==> config.mk <==
export PLATFORM = ihp-sg13g2
export DESIGN_NAME = data_mem_ctrl
export DESIGN_NICKNAME = d
export VERILOG_FILES = /design/src/rtl/data_mem_ctrl_pkg.sv /design/src/rtl/data_mem_ctrl_load_align.sv /design/src/rtl/data_mem_ctrl.sv
export SDC_FILE = /design/constraint.sdc
export NUM_CORES = 1
export LEC_CHECK = 0
export ABC_AREA = 1
export BUFFER_PORTS_ARGS = -buffer_cell sg13g2_buf_2
export CAP_MARGIN = 10
export CELL_PAD_IN_SITES_DETAIL_PLACEMENT = 1
export CELL_PAD_IN_SITES_GLOBAL_PLACEMENT = 1
export CORE_AREA = 24 24 181 184
export DETAILED_ROUTE_END_ITERATION = 8
export DIE_AREA = 0 0 205 208
export HOLD_SLACK_MARGIN = 0.06
export PLACE_DENSITY_LB_ADDON = 0.08
export SETUP_SLACK_MARGIN = 0.05
export SLEW_MARGIN = 10
export SYNTH_ARGS = -nofsm -noshare
export SYNTH_HDL_FRONTEND = slang
export SYNTH_HIERARCHICAL = 1
export SYNTH_SLANG_ARGS = --single-unit
==> constraint.sdc <==
create_clock -name clk -period 3.25 [get_ports clk]
set_clock_uncertainty 0.2 [all_clocks]
set_input_delay 0.325 -clock clk [delete_from_list [all_inputs] [get_ports clk]]
set_output_delay 0.325 -clock clk [all_outputs]
set_load 0.01 [all_outputs]
==> src/rtl/data_mem_ctrl_pkg.sv <==
// Shared types for the data-memory load/store sequencer.
// Ports: none (package: access opcode enum, word-address mask, store-op helper).
package data_mem_ctrl_pkg;

    typedef enum logic [2:0] {
        ld_byte_s      = 3'd0,
        ld_byte_u      = 3'd1,
        ld_half_word_s = 3'd2,
        ld_half_word_u = 3'd3,
        ld_word        = 3'd4,
        str_byte       = 3'd5,
        str_half_word  = 3'd6,
        str_word       = 3'd7
    } mem_operation_t;

    localparam logic [31:0] WORD_ADDR_MASK = 32'hFFFF_FFFC;

    function automatic logic is_store(mem_operation_t op);
        return (op == str_byte) || (op == str_half_word) ||
               (op == str_word);
    endfunction

endpackage

==> src/rtl/data_mem_ctrl_load_align.sv <==
// Load data aligner: shifts the addressed byte/half to bit 0 and extends.
// Ports: op (access type), off (addr[1:0]), word (memory word) -> data.
module mem_load_align
    import data_mem_ctrl_pkg::*;
(
    input  mem_operation_t op,
    input  logic [1:0]     off,
    input  logic [31:0]    word,
    output logic [31:0]    data
);

    logic [31:0] shifted;

    assign shifted = word >> {off, 3'b000};

    always_comb begin
        data = shifted;
        unique case (op)
            ld_byte_s:      data = {{24{shifted[7]}}, shifted[7:0]};
            ld_byte_u:      data = {24'h0, shifted[7:0]};
            ld_half_word_s: data = {{16{shifted[15]}}, shifted[15:0]};
            ld_half_word_u: data = {16'h0, shifted[15:0]};
            default:        data = shifted;
        endcase
    end

endmodule

==> src/rtl/data_mem_ctrl.sv <==
// Load/store sequencer between the MEM stage and a req/ack word memory.
// Ports: core side clk/rstN/req_i/op_i/addr_i/wdata_i -> stall/done/rdata/
// misalign/timeout; memory side mem_req/we/addr/be/wdata out, ack/rdata in.
module data_mem_ctrl
    import data_mem_ctrl_pkg::*;
#(
    parameter int TIMEOUT = 16
) (
    input  logic           clk,
    input  logic           rstN,
    input  logic           req_i,
    input  mem_operation_t op_i,
    input  logic [31:0]    addr_i,
    input  logic [31:0]    wdata_i,
    output logic           stall_o,
    output logic           done_o,
    output logic [31:0]    rdata_o,
    output logic           misalign_o,
    output logic           timeout_o,
    output logic           mem_req_o,
    output logic           mem_we_o,
    output logic [31:0]    mem_addr_o,
    output logic [3:0]     mem_be_o,
    output logic [31:0]    mem_wdata_o,
    input  logic           mem_ack_i,
    input  logic [31:0]    mem_rdata_i
);

    typedef enum logic [1:0] {
        IDLE = 2'd0,
        WAIT = 2'd1,
        RESP = 2'd2,
        ERR  = 2'd3
    } memCtrlState_t;

    localparam int CW = (TIMEOUT > 1) ? $clog2(TIMEOUT + 1) : 1;

    memCtrlState_t  state_q;
    memCtrlState_t  state_d;
    logic [CW-1:0]  cnt_q;
    mem_operation_t op_q;
    logic [1:0]     off_q;
    logic [31:0]    addr_q;
    logic [3:0]     be_q;
    logic [31:0]    wdata_q;
    logic           we_q;
    logic [31:0]    rdata_q;
    logic           tmo_q;

    logic           is_byte;
    logic           is_half;
    logic           is_word;
    logic           misal;
    logic           tmo_hit;
    logic [3:0]     be_d;
    logic [31:0]    wdata_d;
    logic [31:0]    ld_data;

    always_comb begin
        is_byte = 1'b0;
        is_half = 1'b0;
        is_word = 1'b0;
        unique case (1'b1)
            (op_i == ld_byte_s) || (op_i == ld_byte_u) ||
            (op_i == str_byte):        is_byte = 1'b1;
            (op_i == ld_half_word_s) || (op_i == ld_half_word_u) ||
            (op_i == str_half_word):   is_half = 1'b1;
            default:                   is_word = 1'b1;
        endcase
    end

    assign misal = (is_half && addr_i[0]) ||
                   (is_word && (addr_i[1:0] != 2'b00));

    always_comb begin
        be_d    = 4'b1111;
        wdata_d = wdata_i;
        unique case (1'b1)
            is_byte: begin
                be_d    = 4'b0001 << addr_i[1:0];
                wdata_d = {4{wdata_i[7:0]}};
            end
            is_half: begin
                be_d    = addr_i[1] ? 4'b1100 : 4'b0011;
                wdata_d = {2{wdata_i[15:0]}};
            end
            default: begin
                be_d    = 4'b1111;
                wdata_d = wdata_i;
            end
        endcase
    end

    // Abort once the TIMEOUT-th consecutive WAIT cycle passes without ack.
    assign tmo_hit = (TIMEOUT > 0) && (cnt_q == CW'(TIMEOUT - 1));

    mem_load_align u_align (
        .op   (op_q),
        .off  (off_q),
        .word (mem_rdata_i),
        .data (ld_data)
    );

    always_comb begin
        state_d = state_q;
        unique case (state_q)
            IDLE: if (req_i) state_d = misal ? ERR : WAIT;
            WAIT: begin
                if (mem_ack_i)    state_d = RESP;
                else if (tmo_hit) state_d = ERR;
            end
            RESP:    state_d = IDLE;
            ERR:     state_d = IDLE;
            default: state_d = IDLE;
        endcase
    end

    always_comb begin
        mem_req_o  = (state_q == WAIT);
        done_o     = (state_q == RESP) || (state_q == ERR);
        misalign_o = (state_q == ERR) && !tmo_q;
        timeout_o  = (state_q == ERR) && tmo_q;
        stall_o    = ((state_q == IDLE) && req_i) || (state_q == WAIT);
    end

    assign rdata_o     = rdata_q;
    assign mem_we_o    = we_q;
    assign mem_addr_o  = addr_q;
    assign mem_be_o    = be_q;
    assign mem_wdata_o = wdata_q;

    always_ff @(posedge clk or negedge rstN) begin
        if (!rstN) begin
            state_q <= IDLE;
            cnt_q   <= '0;
            op_q    <= ld_byte_s;
            off_q   <= 2'b00;
            addr_q  <= '0;
            be_q    <= '0;
            wdata_q <= '0;
            we_q    <= 1'b0;
            rdata_q <= '0;
            tmo_q   <= 1'b0;
        end else begin
            state_q <= state_d;
            unique case (state_q)
                IDLE: begin
                    if (req_i && misal) begin
                        tmo_q <= 1'b0;
                    end else if (req_i) begin
                        op_q    <= op_i;
                        off_q   <= addr_i[1:0];
                        addr_q  <= addr_i & WORD_ADDR_MASK;
                        be_q    <= be_d;
                        wdata_q <= wdata_d;
                        we_q    <= is_store(op_i);
                        cnt_q   <= '0;
                    end
                end
                WAIT: begin
                    if (mem_ack_i) begin
                        if (!is_store(op_q)) rdata_q <= ld_data;
                    end else begin
                        cnt_q <= cnt_q + 1'b1;
                        if (state_d == ERR) tmo_q <= 1'b1;
                    end
                end
                default: ;
            endcase
        end
    end

endmodule

## Word level (Yosys, flattened, before mapping)

Index checks and enable logic that the tools add are counted.

- Logic and storage cells: 86
- Bits of input ports: 103
- Output and inout bits: 106
- Register bits after elaboration: 112

- Equality and inequality tests: 22
- Reductions and logical operators: 29
- Bitwise operators: 2
- Add/sub/neg operators: 1
- Muxes and demuxes: 20
- Shift-type cells: 2

Operator list:

| operator | count |
|---|---|
| one-hot mux 32 bit (4 select lines) | 1 |
| one-hot mux 32 bit (2 select lines) | 1 |
| >> shifter 32 x 5 -> 32 bit | 1 |
| equality test 3 bit (second input constant) | 6 |
| two-way mux 5 bit | 3 |
| equality test 3 x 2 -> 1 bit (second input constant) | 4 |
| logical OR 1 bit | 11 |
| one-hot mux 5 bit (2 select lines) | 1 |
| two-way mux 2 bit | 4 |
| one-hot mux 4 bit (2 select lines) | 1 |
| AND reduction 4 bit | 2 |
| equality test 2 bit (second input constant) | 3 |
| equality test 3 x 1 -> 1 bit (second input constant) | 2 |
| logical AND 1 bit | 6 |
| zero test 3 bit | 2 |
| two-way mux 1 bit | 6 |
| != test 2 bit (second input constant) | 3 |
| one-hot mux 2 bit (3 select lines) | 1 |
| AND reduction 3 bit | 2 |
| adder 5 x 1 -> 5 bit (second input constant) | 1 |
| equality test 5 x 4 -> 1 bit (second input constant) | 1 |
| two-way mux 4 bit | 1 |
| != test 2 x 1 -> 1 bit (second input constant) | 2 |
| nonzero test 2 bit | 2 |
| 7 further kinds | 9 |

## Longest topological paths before layout

Gate-level depths: netlist of the first run.

- Word-level depth: 14
- Gate-level depth with buffers: 11
- Mapped depth without buffers: 9

## Cells and area by module

The synthesis of the first run kept the hierarchy.

Modules (own cells, without submodules):

| module | cells each | area each (um2) | instances | sequential area each (um2) |
|---|---|---|---|---|
| data_mem_ctrl | 488 | 9,019.4 | 1 | 5,486.7 |
| mem_load_align | 162 | 1,393.2 | 1 | 0.0 |

## Least setup slack after synthesis of the first run

OpenSTA, ideal clock, no wires.

- Path kind: input to register
- From: input op_i[0]
- To: register addr_q[19] (netlist: mem_addr_o[19])
- Path buffers: 3
- Data arrival time: 1.065 ns
- Required time: 2.924 ns
- Cell stages on the path: 11
- Path slack: 1.859 ns
- Cells stage by stage: nand2_2 nand2_2 inv_4 nor2_2 nand2_1 nand3_1 buf_4 buf_16 buf_16 nand2_1 o21ai_1

- Longest elaborated chain between the ends: 10
- Elaborated cells on any way between the ends: 19
- Classes of those cells: eq/ne (5); mux (2); bitwise (1); reduce/logical (11)

Ends and longest elaborated chain:

| element | RTL line | RTL |
|---|---|---|
| start, declared | data_mem_ctrl.sv:12 | `input mem_operation_t op_i,` |
| equality test 3 x 1 -> 1 bit (tied with other cells) | data_mem_ctrl.sv:64 | `(op_i == ld_byte_s) \|\| (op_i == ld_byte_u) \|\|` |
| logical OR 1 bit (on tied branches) (2 in series) | data_mem_ctrl.sv:64, data_mem_ctrl.sv:66 |  |
| OR reduction 2 bit (no source line) | -- |  |
| two-way mux 1 bit | data_mem_ctrl.sv:63 | `unique case (1'b1)` |
| logical AND 1 bit | data_mem_ctrl.sv:73 | `(is_word && (addr_i[1:0] != 2'b00));` |
| logical OR 1 bit (*) | data_mem_ctrl.sv:72 | `assign misal = (is_half && addr_i[0]) \|\|` |
| logical AND 1 bit (*) | data_mem_ctrl.sv:148 | `if (req_i && misal) begin` |
| inverter 1 bit (no source line) (*) | -- |  |
| AND reduction 3 bit (no source line) (*) | -- |  |
| end signal, assigned | data_mem_ctrl.sv:153 | `addr_q <= addr_i & WORD_ADDR_MASK;` |
| end, declared | data_mem_ctrl.sv:43 | `logic [31:0] addr_q;` |

Mark *: on every way between the ends. The rest lies on a longest branch, timed or not.
A chain may end at the register's enable or synchronous reset.

## Final worst setup path of the first run

- From: input op_i[0]
- To: register addr_q[2] (netlist: mem_addr_o[2])

The elaborated chain is that of the path after synthesis.

==> results of run 1 <==
what timing repair did:
| action | CTS | global route |
|---|---|---|
| hold buffers | 63 | 0 |
| hold endpoints to repair | 67 | 0 |
| endpoints found under the setup margin | 0 | 0 |
state kept, by name (all words and copies together) (netlist names):
name / cells
cnt_q: 5
mem_addr_o: 30
mem_be_o: 4
mem_wdata_o: 32
mem_we_o: 1
off_q: 2
op_q: 3
rdata_o: 32
state_q: 2
tmo_q: 1
per-stage QoR:
| stage | power (uW) | hold slack [ps] | instance area, um2 |
|---|---|---|---|
| after floorplan | 4043 | 67.33 | 10420 |
| after global placement | 4779 | 78.66 | 12180 |
| after detailed placement | 4846 | 82.59 | 12180 |
| after CTS | 6027 | 64.17 | 13960 |
| after global routing | 6307 | 75.38 | 13960 |
| final | 5975 | 79.30 | 13960 |
area by class of cell:
class	instances	area share [%]
clock buffers	17	5.369
inverters	86	3.458
multi-input cells	413	27.41
flip-flops and latches	112	39.31
tie cells	2	0.1040
repair buffers	338	24.35
cell usage after synthesis (all sizes together):
| cell | instances |
|---|---|
| nand3 | 30 |
| o21ai | 103 |
| inv | 86 |
| mux2 | 32 |
| nor3 | 2 |
| a22oi | 7 |
| tielo | 1 |
| and3 | 1 |
| a21oi | 53 |
| nand2 | 146 |
| dfrbpq | 112 |
| buf | 38 |
| nor2b | 3 |
| and2 | 2 |
| nand2b | 9 |
| nor2 | 25 |
logic make-up (layout without fill, tap and decap cells):
group	after synthesis	count (layout)
other	1	2
AOI/OAI and AO/OA	163	163
muxes	32	32
buffers and inverters	124	441
and+or+nand+nor	218	218
DFF	112	112
layer usage:
layer | share of wire, % | track usage [%] | vias up
Metal5 | 0.0034 | 0 | -
Metal4 | 1.7 | 0.09473 | 2
Metal3 | 42 | 13.46 | 80
Metal2 | 57 | 23.64 | 2542
Metal1 | - | - | 2829
power breakdown:
part           total, uW  switching (uW)  internal [uW]
Clock               1120             379            737
Sequential          3000             264           2740
Combinational       1860            1020            843
tightest hold or removal path, stage by stage:
cell     delay (ps)
buf_2            80
inv_1            60
o21ai_1          70
how the worst max path moves through the flow:
stage	slack [ps]	end	start
after floorplan	1860	mem_addr_o[19]	op_i[0]
after global placement	1170	mem_addr_o[23]	op_i[0]
after detailed placement	1080	mem_addr_o[8]	op_i[0]
after CTS	1020	mem_addr_o[8]	op_i[0]
after global routing	820	mem_addr_o[2]	op_i[0]
final	990	mem_addr_o[2]	op_i[0]
==> key figures, run 1 <==
Clock tree
  • # Post-CTS Setup Buffers: 0
  • Clk sinks: 112
  • CTS Buf Count: 17
  • CTS tree: done
  • Clock latency on the worst-skew pair: 300 ps
  • Root Buffer: buf_8
  • H-tree levels: 4
  • Worst-path clk slew: 30 ps
  • Post-cts resize count: 0
  • CTS Buffer Depth: 2

Routing
  • Antenna Nets Post-Route: 0
  • DR WL/cell: 30.03 um
  • DRT Wirelength: 29070 um
  • Via Count: 5453
  • WL Metal4: 499 um
  • Iteration-0 DRC Markers: 247
  • Metal2 wire length: 16440 um
  • DRT Pass-1 Iters: 4
  • DR WL Metal3: 12130 um
  • Vias per inst: 5.633
  • DRC Markers: 0

STA
  • Period minus WS final: 2256 ps
  • Final setup fails: 0
  • Max-fanout violation count: 1
  • Slew Viols, Final: 0
  • Slew @ Worst Pin: 351.8 ps
  • RSZ-0062 raised after global routing: false
  • Fin crit share: 69.40%
  • Fmax: 443.3 MHz
  • Setup_tns: 0 ps
  • Final WS setup: 994.4 ps
  • Slew headroom: 85.97%
  • Final Hold Fails: 0

Die
  • Die H: 208 um
  • Starting Density: 42.81%
  • IO Pins: 209
  • Die Area: 0.04264 mm2
  • Tap Cells: 0
  • DIE WIDTH: 205 um
  • Core ar.: 0.02433 mm2
  • Num rows: 41

Placement
  • DP Worst Slack: 1081 ps
  • DP Wirelength: 22850 um
  • Placed Cells: 888
  • Port bufs: 206
  • Routability cong.: 0.5844

Worst setup path
  • WP data required: 3220 ps
  • CP bufs+invs: 8
  • Slowest stage delay, CP: 370 ps
  • Crit-path leading delay family: buffers and inverters
  • R2R depth: 9
  • FF-to-FF End: mem_addr_o[8]
  • Reg-to-reg startpoint: state_q[1]
  • Critical path arrival: 2220 ps
  • Startpoint types: primary input
  • Worst path depth: 13
  • Critical path cell sequence: dlygate4sd3_1 -> buf_2 -> inv_2 -> a21oi_2 -> inv_1 -> nand2_1 -> nand3_1 -> buf_1 -> buf_1 -> buf_1 -> buf_1 -> nand2_1 -> o21ai_1
  • Critical path class: in2reg
  • FF-to-FF setup slack: 1370 ps
  • CP endpoint kind: register
  • CP Max Fanout: 8
  • CP most frequent cell: buf_1
  • Slowest CP cell: dlygate4sd3_1

Logic synthesis
  • Synth top area cells: dfrbpq_1 53%, o21ai_1 9.0%, nand2_1 8.9%, mux2_1 5.6%, a21oi_1 4.5%
  • Yosys reg bits: 112
  • Synth top area share: 52.69%
  • Simple-gate share of the synthesized area: 16.78%
  • Area leader, netlist: dfrbpq_1
  • Synth cell types: 26
  • Post-synth design cell area: 0.01041 mm2
  • Cells after Synth: 650
  • Avg Inst Size Synth: 16.02 um2
  • Total of warnings raised by yosys: 4
  • Mux cell area share after synthesis: 5.576%
  • Compound-Gate Fraction of Synth Area: 14.37%
  • Main combinational cell family by area after synthesis: simple AND/OR/NAND/NOR gates
  • Part of the Yosys area used for sequential elements: 52.69%
  • Xor/xnor share of the synthesized area: 0%

Worst hold path
  • Hold path cells: 3
  • Hold path startpoint: addr_i[1]
  • Hold Path Class: in2reg
  • End of the worst hold path: off_q[1]

Flow run
  • Max-Cap Viols: 0

Final layout
  • # fillers: 1636
  • Share of layout cells above drive strength 1: 25.72%
  • Final Non-Filler Cells: 968
  • # diodes: 0
  • Footprint of the multi-input gates: 0.003825 mm2
  • Leading cell type in the layout, fill and taps excluded: buf_2
  • Area grow syn2layout: 34.03%
  • Final nets: 1073
  • Core Util, Final: 57.37%
  • Most frequent cells in the layout: 206 x buf_2, 127 x nand2_1, 112 x dfrbpq_1
  • Sequential cell area: 0.005487 mm2

Run status
  • Outcome: complete, but fails checks
  • Failing checks: fanout limit

Power
  • Static Leakage: 0.6565 uW
  • PwrDens: 428.1 mW/mm2
  • Worst IR drop on VDD: 11240 uV

Global routing
  • Total track usage: 8.993%
  • Initial antenna violation count: 0
  • First-pass GRT wire length: 42640 um
  • Pin count of the biggest net entering global routing: 17
  • Gr ovfl total: 0
  • Vias in the first global route: 5765
No activity file was read; power rests on OpenSTA's default activity.
==> inputs of run 2 (changes only) <==
--- a/config.mk
+++ b/config.mk
@@ -5,14 +5,14 @@
 export SDC_FILE = /design/constraint.sdc
 export NUM_CORES = 1
 export LEC_CHECK = 0
-export ABC_AREA = 1
+export ABC_AREA = 0
 export BUFFER_PORTS_ARGS = -buffer_cell sg13g2_buf_2
 export CAP_MARGIN = 10
 export CELL_PAD_IN_SITES_DETAIL_PLACEMENT = 1
 export CELL_PAD_IN_SITES_GLOBAL_PLACEMENT = 1
-export CORE_AREA = 24 24 181 184
+export CORE_AREA = 24 24 193 196
 export DETAILED_ROUTE_END_ITERATION = 8
-export DIE_AREA = 0 0 205 208
+export DIE_AREA = 0 0 217 220
 export HOLD_SLACK_MARGIN = 0.06
 export PLACE_DENSITY_LB_ADDON = 0.08
 export SETUP_SLACK_MARGIN = 0.05
==> constraint.sdc (replaced) <==
create_clock -name clk -period 2.05 [get_ports clk]
set_clock_uncertainty 0.2 [all_clocks]
set_input_delay 0.205 -clock clk [delete_from_list [all_inputs] [get_ports clk]]
set_output_delay 0.205 -clock clk [all_outputs]
set_load 0.01 [all_outputs]
==> run 2 against run 1 <==
  * The run still ends with fanout limit unresolved
  * Sequential cell count unchanged
  * Critical path depth decreased by 5
  * Sequential share of layout area decreased by 1.1 points
  * Via count decreased by 9.6%
  * Core utilization decreased by 6.3 points
==> key figures, run 2 <==
Power
  • Worst IR drop on VDD: 4335 uV (-61%)
  • Static Leakage: 0.9112 uW (+39%)
  • PwrDens: 678.7 mW/mm2 (+59%)

Routing
  • DRC Markers: 0 (unchanged)
  • DRT Wirelength: 28980 um (-0.32%)
  • DR WL/cell: 34.62 um (+15%)
  • Vias per inst: 5.886 (+4.5%)
  • DRT Pass-1 Iters: 4 (unchanged)
  • Iteration-0 DRC Markers: 170 (-31%)
  • Antenna Nets Post-Route: 0 (unchanged)
  • Via Count: 4927 (-9.6%)

Worst setup path
  • Critical path cell sequence: dlygate4sd3_1 -> buf_2 -> nor2b_1 -> buf_1 -> nor3_1 -> a221oi_1 -> dlygate4sd3_1 -> mux2_1
  • CP endpoint kind: register
  • Slowest CP cell: dlygate4sd3_1
  • Startpoint types: primary input
  • CP Max Fanout: 8 (unchanged)
  • Critical path arrival: 1780 ps (-440 ps)
  • Critical path class: in2reg
  • CP most frequent cell: dlygate4sd3_1
  • WP data required: 2030 ps (-1190 ps)
  • Slowest stage delay, CP: 410 ps (+40 ps)
  • R2R depth: 6 (-3)

Placement
  • DP Wirelength: 22810 um (-0.21%)
  • Port bufs: 206 (unchanged)
  • Routability cong.: 0.6018 (+3.0%)

Run status
  • Outcome: complete, but fails checks
  • Failing checks: fanout limit

Final layout
  • Final nets: 942 (-12%)
  • Leading cell type in the layout, fill and taps excluded: buf_2
  • Share of layout cells above drive strength 1: 27.24% (+1.5 points)
  • Most frequent cells in the layout: 210 x buf_2, 127 x mux2_1, 112 x dfrbpq_1
  • Area grow syn2layout: 38.25%
  • # diodes: 0 (unchanged)
  • # fillers: 1766 (+7.9%)

STA
  • Hold slack: 83.59 ps (+4.293 ps)
  • Slew headroom: 84.69% (-1.3 points)
  • Max-fanout violation count: 1 (unchanged)
  • Slew Viols, Final: 0 (unchanged)
  • Slew @ Worst Pin: 383.8 ps (+32.00 ps)
  • RSZ-0062 raised after global routing: false
  • Fmax: 555.4 MHz
  • Setup_tns: 0 ps (unchanged)
  • Final Hold Fails: 0 (unchanged)
  • Final setup fails: 0 (unchanged)
  • Period minus WS final: 1801 ps
  • Fin crit share: 87.83%

Die
  • IO Pins: 209 (unchanged)
  • Die H: 220 um (+5.8%)
  • Num rows: 44 (+7.3%)
  • Core ar.: 0.02810 mm2 (+16%)
  • Tap Cells: 0 (unchanged)
  • Starting Density: 36.96% (-5.8 points)
  • DIE WIDTH: 217 um (+5.9%)
  • Die Area: 0.04774 mm2 (+12%)

Logic synthesis
  • Synth top area share: 52.82% (+0.13 points)
  • Avg Inst Size Synth: 20.37 um2 (+27%)
  • Cells after Synth: 510 (-22%)
  • Most common cell in the synthesized netlist: mux2_1
  • Synth cell types: 29 (+12%)
  • Area leader, netlist: dfrbpq_1
  • Part of the Yosys area used for sequential elements: 52.82% (+0.13 points)
  • Post-synth top cells: 127 x mux2_1, 112 x dfrbpq_1, 33 x a21oi_1
  • Post-synth design cell area: 0.01039 mm2 (-0.24%)
  • Yosys reg bits: 112 (unchanged)
  • Synth top area cells: dfrbpq_1 53%, mux2_1 22%, a21oi_1 2.9%, o21ai_1 2.5%, a221oi_1 1.7%
  • Top FF cell, synth: dfrbpq_1
  • Total of warnings raised by yosys: 4 (unchanged)

Global routing
  • Total track usage: 8.016% (-0.98 points)
  • Gr ovfl total: 0 (unchanged)
  • Initial antenna violation count: 0 (unchanged)
  • Pin count of the biggest net entering global routing: 17 (unchanged)
  • First-pass GRT wire length: 42600 um (about the same)
  • Vias in the first global route: 5436 (-5.7%)

Clock tree
  • Post-cts resize count: 0 (unchanged)
  • Worst-path clk slew: 30 ps (about the same)
  • CTS Buffer Depth: 2 (unchanged)
  • Clock latency on the worst-skew pair: 300 ps (about the same)
  • CTS tree: done
  • CTS Buf Count: 17 (unchanged)
  • # Post-CTS Setup Buffers: 0 (unchanged)
  • H-tree levels: 4 (unchanged)
  • Root Buffer: buf_8
  • Clk sinks: 112 (unchanged)

Worst hold path
  • Hold path cells: 4 (+1)
  • Hold Path Class: in2reg

Flow run
  • Max-Cap Viols: 0 (unchanged)
run 2: final timing paths:
check / start / end / slack (ps)
setup / recovery: op_i[2] / mem_wdata_o[24] / 250
hold / removal: mem_rdata_i[20] / rdata_o[4] / 80
setup reg to reg: off_q[1] / rdata_o[3] / 410
hold reg to reg: mem_be_o[0] / mem_be_o[0] / 110
max in group asynchronous: rstN / mem_addr_o[6] / 730
min in group asynchronous: rstN / mem_wdata_o[5] / 310
run 2: worst max-delay path, delay by kind of cell:
family                 cells  cell delay (ps)
muxes                      1               90
buffers and inverters      4             1100
AOI/OAI and AO/OA          1              100
and+or+nand+nor            2              290
run 2: cell families after synthesis:
group	count (synthesis)	share of synthesized area, %
mux	127	22.18
simple gates	114	9.572
flops	112	52.82
compound gates	92	9.168
buf+inv	62	5.904
xor+xnor	2	0.2795
other cells	1	0.06987
run 2: layout make-up:
| type | instances | area [um2] | share of cell area [%] |
|---|---|---|---|
| clock buffers | 17 | 749.3 | 5.218 |
| inverters | 18 | 97.98 | 0.6822 |
| repair buffers | 353 | 3732 | 25.99 |
| tie cells | 2 | 14.52 | 0.1011 |
| multi-input cells | 335 | 4280 | 29.80 |
| flip-flops and latches | 112 | 5487 | 38.21 |
run 2: power by group:
group / switching, uW / internal [uW] / total, uW
Combinational: 1440 / 1680 / 3120
Sequential: 450 / 4400 / 4850
Clock: 611 / 1170 / 1780
run 2: repair_timing:
action                     4_1_cts  5_1_grt
hold buffers                    87        0
hold endpoints to repair       101        0
setup endpoints to repair        0        0
run 2: through the flow:
step           total power (uW)  utilization, %  cell area (um2)  std cells  setup WS (ps)
5_1_grt                   10260           51.10            14360        837          158.0
6_report                   9747           51.10            14360        837          249.4
2_1_floorplan              6610               -            10390        511          628.2
4_1_cts                    9841           51.10            14360        837          280.1
3_3_place_gp               7868           43.38            12190        733          411.2
3_5_place_dp               7922           43.38            12190        733          333.4
run 2: layer usage:
| layer | share of wire [%] | GRT usage (%) | vias up | routed length, um |
|---|---|---|---|---|
| Metal2 | 55 | 20.27 | 2356 | 15990 |
| Metal4 | 0.99 | 0.08341 | 0 | 287 |
| Metal3 | 44 | 12.60 | 33 | 12700 |
| Metal1 | - | - | 2538 | - |
| Metal5 | 0 | 0 | - | 0 |
==> inputs of run 3 (changes only) <==
--- a/config.mk
+++ b/config.mk
@@ -11,11 +11,12 @@
 export CELL_PAD_IN_SITES_DETAIL_PLACEMENT = 1
 export CELL_PAD_IN_SITES_GLOBAL_PLACEMENT = 1
 export CORE_AREA = 24 24 193 196
+export CTS_CLUSTER_SIZE = 5
 export DETAILED_ROUTE_END_ITERATION = 8
 export DIE_AREA = 0 0 217 220
 export HOLD_SLACK_MARGIN = 0.06
 export PLACE_DENSITY_LB_ADDON = 0.08
-export SETUP_SLACK_MARGIN = 0.05
+export SETUP_SLACK_MARGIN = 0.5
 export SLEW_MARGIN = 10
 export SYNTH_ARGS = -nofsm -noshare
 export SYNTH_HDL_FRONTEND = slang
==> run 3 against run 2 <==
  * The flow still finishes with violations (fanout limit)
  * Register-to-register slack gained 190 ps
  * Non-clock buffer count grew 3
  * Maximum frequency grew 23%
  * Via count grew 0.14%
  * Combinational power is essentially flat
  * Sequential share of layout area shrank 0.11 points
  * Critical endpoint is now mem_addr_o[15]
  * Largest cell class unchanged
==> key figures, run 3 (same netlist as run 2, synthesis figures left out) <==
Worst setup path
  • Critical path class: in2reg
  • CP endpoint kind: register
  • FF-to-FF End: rdata_o[14]
  • Slowest CP cell: dlygate4sd3_1
  • Critical path endpoint: mem_addr_o[15]
  • WP data required: 2040 ps (about the same)
  • Worst path depth: 8 (unchanged)
  • Critical path arrival: 1440 ps (-340 ps)
  • Slowest stage delay, CP: 360 ps (-50 ps)
  • Startpoint types: primary input
  • R2R depth: 7 (+1)
  • CP most frequent cell: buf_2
  • Critical path cell sequence: dlygate4sd3_1 -> buf_2 -> and2_1 -> a221oi_1 -> nand2_1 -> buf_2 -> buf_1 -> mux2_1
  • Reg-to-reg startpoint: off_q[1]
  • CP Max Fanout: 8 (unchanged)
  • Crit path from: addr_i[0]
  • Crit-path leading delay family: buffers and inverters
  • CP bufs+invs: 4 (unchanged)
  • FF-to-FF setup slack: 600 ps (+190 ps)

Clock tree
  • CTS Buffer Depth: 2 (unchanged)
  • Worst-path clk slew: 30 ps (about the same)
  • Root Buffer: buf_8
  • CTS Buf Count: 17 (unchanged)
  • Clock latency on the worst-skew pair: 300 ps (about the same)
  • CTS tree: done
  • Clk sinks: 112 (unchanged)
  • H-tree levels: 4 (unchanged)

STA
  • Fin crit share: 71.15% (-17 points)
  • Final setup fails: 0 (unchanged)
  • Slew @ Worst Pin: 368.4 ps (-15.44 ps)
  • Max-fanout violation count: 1 (unchanged)
  • Fmax: 685.6 MHz (+23%)
  • RSZ-0062 raised after global routing: false
  • Final WS setup: 591.5 ps (+342.0 ps)
  • Period minus WS final: 1459 ps (-342.0 ps)
  • Final Hold Fails: 0 (unchanged)
  • Setup_tns: 0 ps (unchanged)
  • Slew Viols, Final: 0 (unchanged)
  • Slew headroom: 85.31% (+0.62 points)

Global routing
  • Total track usage: 7.978% (-0.038 points)
  • Initial antenna violation count: 0 (unchanged)
  • First-pass GRT wire length: 42420 um (-0.42%)
  • Vias in the first global route: 5435 (-0.018%)
  • Pin count of the biggest net entering global routing: 17 (unchanged)
  • Gr ovfl total: 0 (unchanged)

Power
  • Static Leakage: 0.9080 uW (-0.35%)
  • Worst IR drop on VDD: 6439 uV (+49%)
  • PwrDens: 677.6 mW/mm2 (-0.16%)

Placement
  • Placed Cells: 733 (unchanged)
  • Routability cong.: 0.6018 (unchanged)
  • Port bufs: 206 (unchanged)
  • DP Wirelength: 22810 um (unchanged)
  • Placed Instance Area: 0.01219 mm2 (unchanged)
  • DP Worst Slack: 333.4 ps (unchanged)

Run status
  • Outcome: complete, but fails checks
  • Failing checks: fanout limit

Die
  • Num rows: 44 (unchanged)
  • Die Area: 0.04774 mm2 (unchanged)
  • Core ar.: 0.02810 mm2 (unchanged)
  • Starting Density: 36.96% (unchanged)
  • IO Pins: 209 (unchanged)
  • DIE WIDTH: 217 um (unchanged)
  • Tap Cells: 0 (unchanged)
  • Die H: 220 um (unchanged)

Final layout
  • Leading cell type in the layout, fill and taps excluded: buf_2
  • # diodes: 0 (unchanged)
  • Final nets: 945 (+0.32%)
  • Most frequent cells in the layout: 223 x buf_2, 127 x mux2_1, 111 x dfrbpq_1
  • Share of layout cells above drive strength 1: 29.29% (+2.0 points)
  • Final Non-Filler Cells: 840 (+0.36%)
  • Final Cell Area: 0.01441 mm2 (+0.32%)
  • Area grow syn2layout: 38.69%
  • Core Util, Final: 51.27% (+0.16 points)

Routing
  • DRC Markers: 0 (unchanged)
  • Via Count: 4934 (+0.14%)
  • Vias per inst: 5.874 (-0.22%)
  • Antenna Nets Post-Route: 0 (unchanged)
  • DR WL/cell: 34.30 um (-0.93%)
  • DRT Pass-1 Iters: 4 (unchanged)
  • Iteration-0 DRC Markers: 152 (-11%)
  • DRT Wirelength: 28810 um (-0.58%)

Flow run
  • Max-Cap Viols: 0 (unchanged)

Worst hold path
  • Hold Path Class: in2reg
  • Hold path cells: 4 (unchanged)
run 3: where the power goes:
part / total [uW] / internal, uW / switching [uW]
Clock: 1770 / 1170 / 606
Sequential: 4850 / 4400 / 450
Combinational: 3140 / 1700 / 1440
Total: 9760 / 7260 / 2500
run 3: worst reg2reg max path, stage delays in order, from the launching register on:
cell      delay [ps]
dfrbpq_1         230
buf_2            150
buf_2            150
buf_1            160
mux2_1           200
nand2b_1          60
a21oi_1           60
mux2_1           120
run 3: area by class of cell:
type	count	area, um2
Timing Repair Buffer	356	3767
Fill cell	1771	13700
Multi-Input combinational cell	335	4287
Clock buffer	17	749.3
Sequential cell	112	5489
Inverter	18	99.79
Tie cell	2	14.52
run 3: worst min-delay path by stage:
stage | from | to | slack, ps
final | op_i[0] | mem_we_o | 80
after global placement | mem_be_o[0] | mem_be_o[0] | 110
after global routing | mem_rdata_i[20] | rdata_o[12] | 80
after detailed placement | mem_be_o[0] | mem_be_o[0] | 110
after floorplan | off_q[1] | off_q[1] | 90
after CTS | req_i | mem_be_o[0] | 60
run 3: what timing repair did:
item,CTS,global route
setup endpoints to repair,20,94
pin swaps,0,2
setup buffers,0,5
resized for setup,4,13
hold buffers,85,0
hold endpoints to repair,101,0
run 3: stage by stage:
step	power (uW)	hold slack, ps
floorplan	6610	93.81
global placement	7868	105.1
finish	9762	76.70
global route	10280	84.87
CTS	9829	61.74
detailed placement	7922	107.6
run 3: routing by layer:
| layer | wire (um) | global-route usage, % |
|---|---|---|
| Metal2 | 15620 | 19.89 |
| Metal3 | 12850 | 12.76 |
| Metal4 | 344 | 0.08341 |
| Metal5 | 0 | 0 |
